==> config.mk <==
export PLATFORM = asap7
export DESIGN_NAME = event_dispatch
export DESIGN_NICKNAME = d
export VERILOG_FILES = /design/src/rtl/event_dispatch.sv
export SDC_FILE = /design/constraint.sdc
export NUM_CORES = 1
export LEC_CHECK = 0
export ABC_AREA = 1
export BUFFER_PORTS_ARGS = -buffer_cell BUFx2_ASAP7_75t_R
export CORE_UTILIZATION = 46
export CORNER = TC
export CTS_BUF_LIST = BUFx8_ASAP7_75t_R
export DETAILED_ROUTE_END_ITERATION = 7
export GPL_TIMING_DRIVEN = 1
export MAX_ROUTING_LAYER = M5
export PLACE_DENSITY = 0.81
export SYNTH_ARGS = -nofsm -noshare
export SYNTH_HDL_FRONTEND = slang
export SYNTH_SLANG_ARGS = --single-unit
==> constraint.sdc <==
# times in ps, capacitances in fF
create_clock -name clk -period 250 [get_ports clk]
set_clock_uncertainty 20 [all_clocks]
set_input_delay 12.5 -clock clk [delete_from_list [all_inputs] [get_ports clk]]
set_output_delay 12.5 -clock clk [all_outputs]
set_load 0.5 [all_outputs]
==> src/rtl/event_dispatch.sv <==
// -----------------------------------------------------------------------------
// event_dispatch
//   Sits between an event producer/consumer pair and an external min-heap.
//   New events are pushed into the heap. The heap minimum is popped into a
//   single output register as soon as that register is free. Once an event
//   is in the output register it is committed and is never re-sorted.
//
//   The heap's own ready output is not used, because it depends
//   combinationally on enq. Instead, every heap operation is followed by one
//   dead cycle (ENQ_WAIT / DEQ_WAIT), which gives the heap time to settle.
//   The heap's rst_n should be driven with ~rst, so that both sides are
//   emptied together.
//
//   Optional feature (macro EVENT_DISPATCH_BYPASS_EN):
//     When the heap is empty and the output register is free, an offered
//     event is loaded straight into the output register and the heap is
//     skipped.
//
// Parameters
//   WIDTH  event word width (same as the heap data width)
//   DEPTH  heap depth; the heap holds (2^DEPTH)-1 events
//
// Ports
//   clk, rst             clock; synchronous active-high reset
//   in_valid/in_ready    producer handshake, with in_data
//   out_valid/out_ready  consumer handshake, with out_data (registered)
//   hp_enq, hp_deq       heap operation strobes (never both in one cycle)
//   hp_inp_data          enqueue data to the heap (equals in_data)
//   hp_out_data          current heap minimum
//   hp_empty, hp_full    heap status flags
//   hp_elem_cnt          number of events in the heap
//   level                total events held (heap + output register)
// -----------------------------------------------------------------------------
module event_dispatch #(
    parameter int WIDTH = 32,
    parameter int DEPTH = 6
) (
    input  logic             clk,
    input  logic             rst,
    input  logic             in_valid,
    output logic             in_ready,
    input  logic [WIDTH-1:0] in_data,
    output logic             out_valid,
    input  logic             out_ready,
    output logic [WIDTH-1:0] out_data,
    output logic             hp_enq,
    output logic             hp_deq,
    output logic [WIDTH-1:0] hp_inp_data,
    input  logic [WIDTH-1:0] hp_out_data,
    input  logic             hp_empty,
    input  logic             hp_full,
    input  logic [DEPTH-1:0] hp_elem_cnt,
    output logic [DEPTH:0]   level
);

    typedef enum logic [1:0] {
        IDLE     = 2'd0,
        ENQ_WAIT = 2'd1,
        DEQ_WAIT = 2'd2
    } state_t;

    state_t state, state_nxt;
    logic   do_enq, do_deq, do_byp;
    logic   out_free;

    // The output register can take a new event this cycle if it is empty,
    // or if its current event is being handed to the consumer.
    assign out_free = !out_valid || out_ready;

    always_comb begin
        state_nxt = state;
        do_enq    = 1'b0;
        do_deq    = 1'b0;
        do_byp    = 1'b0;
        if (rst) begin
            state_nxt = IDLE;
        end else begin
            case (state)
                IDLE: begin
                    // Refilling the output has priority over accepting input.
                    if (out_free && !hp_empty) begin
                        do_deq    = 1'b1;
                        state_nxt = DEQ_WAIT;
                    end
`ifdef EVENT_DISPATCH_BYPASS_EN
                    else if (out_free && hp_empty && in_valid) begin
                        // Nothing is queued, so the new event is the minimum.
                        do_byp = 1'b1;
                    end
`endif
                    else if (in_valid && !hp_full) begin
                        do_enq    = 1'b1;
                        state_nxt = ENQ_WAIT;
                    end
                end
                ENQ_WAIT: state_nxt = IDLE;
                DEQ_WAIT: state_nxt = IDLE;
                default:  state_nxt = IDLE;
            endcase
        end
    end

    assign hp_enq      = do_enq;
    assign hp_deq      = do_deq;
    assign in_ready    = do_enq | do_byp;
    assign hp_inp_data = in_data;

    always_ff @(posedge clk) begin
        if (rst) begin
            state     <= IDLE;
            out_valid <= 1'b0;
            out_data  <= '0;
        end else begin
            state <= state_nxt;
            if (do_deq) begin
                out_valid <= 1'b1;
                out_data  <= hp_out_data;
            end else if (do_byp) begin
                out_valid <= 1'b1;
                out_data  <= in_data;
            end else if (out_valid && out_ready) begin
                out_valid <= 1'b0;
            end
        end
    end

    assign level = {1'b0, hp_elem_cnt} + {{DEPTH{1'b0}}, out_valid};

endmodule

==> impl_metrics.tcl, run 1 <==
set metrics [dict create \
    p_per_area_nw_per_um2 10400 \
    drive_above_1_share 0.522 \
    nNetsFinal 458 \
    tightest_slew_ps 111 \
    synth_most_common_cell "BUFx2" \
    top_usage_layer "M3" \
    rows 30 \
    yosysTopAreaCell "DFFHQNx1" \
    combPwrFrac 0.269 \
    hold_path.class "primary input to register" \
    end_kind "primary output" \
    use_m4 0.0410 \
    grt_max_degree 33 \
    die-area_um2 105 \
    finalWirelength_um 665 \
    violations "setup timing" \
    rsz0062_at_grt "true" \
    avgSynthCellArea_um2 0.128 \
    arrival_ps 219 \
    cts_inserted_buffers 5 \
    ant_nets 0 \
    yosysWarnings 1 \
    fin_ws_ps -1.75 \
    ys_seq_area_frac 0.326 \
    root_buffer "BUFx8" \
    synth_compound_area_frac 0.252 \
    grt_pass1_wl_um 1080 \
    clockPowerShare 0.340 \
    vdd_ir_drop_max_mv 2.97 \
    sw_frac_of_total 0.279 \
    first_pass_iters 3 \
    cts-htree-levels 2 \
    slew_viol_final 0 \
    m3_usage 0.170 \
    min_period_over_period 1.01 \
    synth_comb_area_leader "compound AO/OA/AOI/OAI gates" \
    p_int_uw 333 \
    yosys.area_share.simple 0.220 \
    synth_fa_ha_area_frac 0 \
    min_period_ps 252 \
    path_class "register to primary output" \
    clk_latency_ps 47 \
    worst-path-max-fanout 4 \
    setup_viol 2 \
    start_util 0.471 \
    cp-start-kind "register" \
    gp_congestion 0.525 \
    place_ws_ps 21.1 \
    post_drt_wl_per_cell_um 1.50 \
    synth_xor_area_frac 0.0256 \
    clock-sinks 35 \
    status "complete, but fails checks" \
    seqPwrFrac 0.392 \
    async_reset_ff_frac 0 \
    synth_cells 244 \
    vias 2534 \
    cts_tree "done" \
    leakage_nw 38.7 \
    yosys.cell_types.count 20 \
    clk_pin_slew_worst_paths_ps 15 \
    synth-seq-cells 35 \
    portBuffers 86 \
    max_freq_ghz 3.97 \
    hold_viol_final 0 \
    path_cells "INVx2, NAND2x2, NOR3x1, XOR2x2, BUFx3" \
    cts_buffer_depth 2 \
    dr.first_iter.drc_count 21 \
    core_region_area_um2 66.5 \
    postSynthNetCount 320 \
    hpwl_um 444 \
    use_m2 0.148 \
    yosys-top-cells-area "DFFHQNx1, NAND3x1, AOI21x1" \
    cp_slowest_cell "DFFHQNx1" \
    drc 0 \
    synth_top_area_frac 0.326 \
    max_slew_margin 0.652 \
    p_switching_uw 129 \
    overflow 0 \
    synth_ff_type "DFFHQNx1" \
    yosys-top-cells-count "BUFx2, INVx1, DFFHQNx1" \
    worst_ep_required_time_ps 218 \
    max_cap_violations 0 \
    fp.dieW_um 10.2 \
    grt_usage 0.106 \
    routed_via_density 5.72 \
    syn_area_um2 31.3 \
    max_stage_delay_ps 58 \
    tns_ps -2.04 \
    grt_pass1_vias 2552 \
    area_delta_synth_final_pct 42.2 \
    dieHeight_um 10.2 \
    io_pins 151 \
    diodes 0 \
]
## worst paths after layout
check,start,end,slack [ps],depth (start not counted)
setup / recovery,out_valid,level[5],-2,5
hold reg to reg,out_data[15],out_data[15],43,3
setup reg to reg,out_valid,out_data[3],13,7
hold / removal,hp_full,state[0],3,5
## sequential cells by signal, indices dropped and copies added, names as in the netlist
| name | flops |
|---|---|
| out_data | 32 |
| state | 2 |
| out_valid | 1 |
## per-layer routing
metal	wire length (µm)	part of all wire	up-vias
M1	-	-	1024
M2	219	0.33	1267
M3	315	0.47	145
M4	77	0.12	98
M5	51	0.077	0
M6	0	0	0
M7	0	0	-
## through the flow
stage / hold slack [ps] / total power, mW / utilization / cell area, µm² / std cells
2_1_floorplan: -4.73 / 0.260 / - / 31.3 / 244
3_3_place_gp: 5.01 / 0.285 / 0.552 / 36.7 / 349
3_5_place_dp: 5.01 / 0.285 / 0.552 / 36.7 / 349
4_1_cts: 1.23 / 0.461 / 0.665 / 44.2 / 440
5_1_grt: 2.80 / 0.474 / 0.670 / 44.5 / 443
6_report: 3.15 / 0.462 / 0.670 / 44.5 / 443
## cell usage in the layout, fill, tap and decap left out, drive strengths merged
| cell type | n |
|---|---|
| AND2 | 1 |
| AND4 | 2 |
| AO21 | 1 |
| AOI21 | 34 |
| BUF | 188 |
| DFFHQN | 35 |
| INV | 39 |
| NAND2 | 4 |
| NAND3 | 33 |
| NOR2 | 7 |
| NOR3 | 1 |
| OAI21 | 33 |
| XNOR2 | 1 |
| XOR2 | 4 |
## logic make-up (layout without fill, tap and decap cells)
group	Yosys count	in the layout
buf+inv	88	227
compound gates	68	68
simple gates	48	48
flops	35	35
xor+xnor	5	5
## worst max-delay path: cells and delay by family, from the launching register on
family	cells	cell delay (ps)
XOR/XNOR	1	38
buffers and inverters	2	31
flip-flops	1	58
AND/OR/NAND/NOR	2	45
## final cells by class
cell class	count	area, µm²
fill	308	22.0
multi-input combinational	121	15.7
timing repair buffer	181	13.9
sequential	35	10.2
tap	60	1.75
inverter	38	1.71
clock buffer	7	1.22
clock inverter	1	0.0875
## what timing repair did
item                       in CTS  in global routing
hold buffers                   78                  0
hold endpoints to repair       34                  0
pin swaps                       1                  4
setup endpoints to repair       8                  4
resized for setup               1                  3
setup buffers                   5                  3
## power by group through the flow
stage,Sequential [mW],Clock [mW],Combinational [mW]
2_1_floorplan,0.186,0,0.0732
6_report,0.181,0.157,0.124
3_3_place_gp,0.187,0,0.0984
3_5_place_dp,0.187,0,0.0988
4_1_cts,0.181,0.158,0.122
5_1_grt,0.181,0.164,0.130
(Power assumes the default switching activity.)
==> run 2: changes to the inputs <==
- CELL_PAD_IN_SITES_DETAIL_PLACEMENT: not set -> 0
- CELL_PAD_IN_SITES_GLOBAL_PLACEMENT: not set -> 1
- CORE_UTILIZATION: 46 -> 33
==> impl_metrics.tcl, run 2 (synthesized netlist as in run 1, its figures left out) <==
set metrics [dict create \
    status "finished clean" \
    cts_buffer_depth 2 \
    routed_via_density 5.41 \
    root_buffer "BUFx8" \
    cts_inserted_buffers 5 \
    use_m2 0.120 \
    grt_usage 0.0801 \
    hold_slack_ps 0.790 \
    post_drt_wl_per_cell_um 1.48 \
    p_switching_uw 127 \
    hold_path.class "primary input to register" \
    crit_start "out_valid" \
    dieHeight_um 11.7 \
    cts_tree "done" \
    hpwl_um 479 \
    die-area_um2 138 \
    min_period_ps 248 \
    cp-start-kind "register" \
    place_ws_ps 19.4 \
    fp.dieW_um 11.7 \
    io_pins 151 \
    finalWirelength_um 662 \
    path_buf_inv 2 \
    tightest_slew_ps 84.0 \
    slew_viol_final 0 \
    drc 0 \
    p_per_area_nw_per_um2 9820 \
    m3_usage 0.118 \
    min_period_over_period 0.992 \
    dr.first_iter.drc_count 22 \
    grt_max_degree 33 \
    reg_top3 "out_data (32), state (2), out_valid (1)" \
    fin_ws_ps 1.92 \
    nNetsFinal 452 \
    clockPowerShare 0.297 \
    max_flop_register "out_data" \
    end_kind "primary output" \
    tns_ps 0 \
    area_delta_synth_final_pct 41.5 \
    max_stage_delay_ps 56 \
    reg2reg_to "state[0]" \
    holdPathEnd "out_data[17]" \
    clock-sinks 35 \
    sw_frac_of_total 0.292 \
    ant_nets 0 \
    setup_viol 0 \
    core_region_area_um2 91.3 \
    cp_top_family "flip-flops" \
    hp-start "rst" \
    cts-htree-levels 2 \
    max_slew_margin 0.737 \
    rsz0062_at_grt "true" \
    arrival_ps 216 \
    hold_viol_final 0 \
    grt_pass1_wl_um 1110 \
    worst_ep_required_time_ps 218 \
    seqPwrFrac 0.417 \
    max_cap_violations 0 \
    largest_reg_flops 32 \
    vdd_ir_drop_max_mv 3.02 \
    clk_latency_ps 47 \
    first_pass_iters 3 \
    rows 35 \
    overflow 0 \
    top_usage_layer "M2" \
    gp_congestion 0.521 \
    rrSetupSlack_ps 12 \
    leakage_nw 37.7 \
    p_int_uw 308 \
    portBuffers 86 \
    finalCoreUtilization 0.485 \
    final_common_cell "BUFx2" \
    r2r-start "out_valid" \
    clk_pin_slew_worst_paths_ps 15 \
    fill_cells 487 \
    use_m4 0.0330 \
    vias 2420 \
    diodes 0 \
    path_cells "BUFx3, OAI21x1, AND4x1, BUFx2" \
    start_util 0.343 \
    cp_slowest_cell "DFFHQNx1" \
    min_path_cells 3 \
    ff2ff_path_depth 5 \
    layout_common_cells "BUFx2, INVx1, DFFHQNx1, AOI21x1, OAI21x1" \
    max_freq_ghz 4.03 \
    grt_pass1_vias 2545 \
    path_class "register to primary output" \
    drive_above_1_share 0.509 \
    combPwrFrac 0.286 \
    worst-path-max-fanout 4 \
]
run 2: changes by cell type in the layout (fill, tap and decap cells not counted):
cell	change
BUFx4f	+1
INVx2	+1
BUFx3	+2
INVx1	+2
BUFx2	-9
BUFx12f	+1
BUFx8	-2
INVx4	-1
BUFx6f	-1
run 2: stage by stage:
| step | cells | total power, mW | cell area, µm² |
|---|---|---|---|
| floorplan | 244 | 0.260 | 31.3 |
| global placement | 360 | 0.286 | 37.1 |
| detailed placement | 360 | 0.286 | 37.1 |
| CTS | 444 | 0.435 | 43.9 |
| global route | 447 | 0.450 | 44.3 |
| finish | 447 | 0.435 | 44.3 |
run 2: tightest hold or removal path: stages:
cell and delay [ps]:
BUFx2 21, BUFx3 34, AOI21x1 13
run 2: power groups by stage:
| stage | Clock (mW) | Combinational (mW) | Sequential (mW) |
|---|---|---|---|
| after global placement | 0 | 0.0993 | 0.187 |
| after detailed placement | 0 | 0.0998 | 0.187 |
| final | 0.129 | 0.124 | 0.181 |
| after global routing | 0.138 | 0.131 | 0.181 |
| after CTS | 0.131 | 0.123 | 0.181 |
| after floorplan | 0 | 0.0732 | 0.186 |
run 2: layer usage:
metal | up-vias | wire length, µm
M4 | 98 | 75
M5 | 0 | 57
M6 | 0 | 0
M2 | 1186 | 236
M3 | 124 | 292
M1 | 1012 | -
M7 | - | 0
run 2: worst max path at each step:
stage	to	slack [ps]	cells past startpoint
CTS	level[5]	-9	5
global route	hp_enq	-5	4
global placement	level[5]	23	5
detailed placement	level[5]	19	5
floorplan	in_ready	14	5
finish	hp_enq	2	4
run 2: cell type report:
| cell class | instances | area (µm²) | share of cell area |
|---|---|---|---|
| multi-input combinational | 121 | 15.7 | 0.354 |
| timing repair buffer | 175 | 13.6 | 0.308 |
| sequential | 35 | 10.2 | 0.230 |
| tap | 70 | 2.04 | 0.0461 |
| inverter | 38 | 1.71 | 0.0385 |
| clock buffer | 5 | 0.875 | 0.0198 |
| clock inverter | 3 | 0.146 | 0.00329 |
run 2: repair_timing:
item	4_1_cts	5_1_grt
hold buffers	71	0
setup buffers	5	4
hold endpoints to repair	34	0
gates resized for setup	7	3
pin swaps	5	4
endpoints found under the setup margin	9	10
==> run 3: changes to the inputs <==
- CELL_PAD_IN_SITES_DETAIL_PLACEMENT: 0 -> 1
- CELL_PAD_IN_SITES_GLOBAL_PLACEMENT: 1 -> 2
- CORE_UTILIZATION: 33 -> 26
- PLACE_DENSITY: 0.81 -> 0.94
==> impl_metrics.tcl, run 3 (synthesized netlist as in run 1, its figures left out) <==
set metrics [dict create \
    gp_congestion 0.548 \
    grt_max_degree 19 \
    rsz0062_at_grt "true" \
    worst-path-max-fanout 4 \
    nNetsFinal 461 \
    tns_ps 0 \
    layout_common_cells "BUFx2, INVx1, DFFHQNx1, AOI21x1, OAI21x1" \
    wl_m3_um 375 \
    drive_above_1_share 0.528 \
    path_class "register to primary output" \
    setup_viol 0 \
    start_util 0.266 \
    cts-htree-levels 2 \
    finalCoreUtilization 0.387 \
    clk_latency_ps 47 \
    clock-sinks 35 \
    post_drt_wl_per_cell_um 1.71 \
    drc 0 \
    hold_viol_final 0 \
    die-area_um2 168 \
    hpwl_um 553 \
    first_pass_iters 3 \
    grt_usage 0.0764 \
    min_period_over_period 0.988 \
    place_ws_ps 11.6 \
    slew_viol_final 0 \
    p_total_uw 450 \
    routed_via_density 5.62 \
    max_cap_violations 0 \
    cp-start-kind "register" \
    io_pins 151 \
    fp.dieW_um 13.0 \
    max_freq_ghz 4.05 \
    wl_m4_um 79 \
    fin_ws_ps 3.11 \
    clk_pin_slew_worst_paths_ps 16 \
    ant_nets 0 \
    max_stage_delay_ps 58 \
    finalWirelength_um 795 \
    path_cells "INVx2, NAND2x2, NOR3x1, XOR2x2, BUFx3" \
    portBuffers 86 \
    max_flop_register "out_data" \
    p_per_area_nw_per_um2 9870 \
    root_buffer "BUFx8" \
    largest_reg_flops 32 \
    wl_m2_um 274 \
    dieHeight_um 13.0 \
    overflow 0 \
    grt_pass1_vias 2700 \
    status "finished clean" \
    rows 40 \
    core_region_area_um2 118 \
    max_slew_margin 0.754 \
    grt_pass1_wl_um 1260 \
    diodes 0 \
    hold_path.class "primary input to register" \
    cts_inserted_buffers 5 \
    final_common_cell "BUFx2" \
    cts_buffer_depth 2 \
    worst_ep_required_time_ps 218 \
    vdd_ir_drop_max_mv 4.00 \
    arrival_ps 214 \
    end_kind "primary output" \
    area_delta_synth_final_pct 45.5 \
    vias 2620 \
    dr.first_iter.drc_count 30 \
    leakage_nw 39.1 \
    reg_top3 "out_data (32), state (2), out_valid (1)" \
    min_period_ps 247 \
    cts_tree "done" \
    tightest_slew_ps 78.8 \
    cp_slowest_cell "DFFHQNx1" \
]
## run 3: changes by cell type in the layout (fill, tap and decap cells not counted), moves of 2 or more
cell / before / now
BUFx2: 152 / 154
INVx1: 38 / 36
INVx3: 1 / 3
BUFx3: 16 / 23
## run 3: area by class of cell
| cell class | count | area [µm²] |
|---|---|---|
| clock buffer | 5 | 0.875 |
| clock inverter | 3 | 0.233 |
| fill | 758 | 72.3 |
| inverter | 38 | 1.71 |
| multi-input combinational | 121 | 15.7 |
| sequential | 35 | 10.2 |
| tap | 80 | 2.33 |
| timing repair buffer | 184 | 14.5 |
## run 3: worst max-delay path, delay by kind of cell, from the launching register on
kind	cells	cell delay [ps]
DFF	1	58
and+or+nand+nor	2	40
xor gates and xnor gates	1	37
buffers and inverters	2	30
## run 3: repair_timing
item / in CTS / in global routing
gates resized for setup: 4 / 7
hold endpoints to repair: 35 / 0
hold buffers: 73 / 0
pin swaps: 4 / 5
setup endpoints to repair: 9 / 20
setup buffers: 7 / 5
## run 3: power by group
| group | internal, mW | switching [mW] | total [mW] |
|---|---|---|---|
| Clock | 0.0732 | 0.0656 | 0.139 |
| Sequential | 0.178 | 0.00252 | 0.180 |
| Combinational | 0.0619 | 0.0685 | 0.130 |
| Total | 0.313 | 0.137 | 0.450 |
## run 3: path summary, 6_finish.rpt
kind | depth (start not counted) | start | slack (ps) | end
worst min-delay path | 5 | hp_full | 5 | state[0]
worst max register to register | 7 | out_valid | 10 | out_data[23]
worst max-delay path | 5 | out_valid | 3 | level[5]
worst min register to register | 3 | out_data[5] | 43 | out_data[5]
## run 3: through the flow
step                instances  hold WS (ps)  instance area, µm²
finish                    466          5.01                45.5
global route              466          4.71                45.5
CTS                       461          2.90                44.8
detailed placement        373          5.01                37.6
global placement          373          5.01                37.6
floorplan                 244         -4.73                31.3
## run 3: per-layer routing
metal,GRT usage,up-vias,share of wire
M7,-,-,0
M4,0.0285,116,0.099
M3,0.120,131,0.47
M2,0.111,1343,0.34
M1,-,1030,-
M6,-,0,0
M5,0.0277,0,0.082
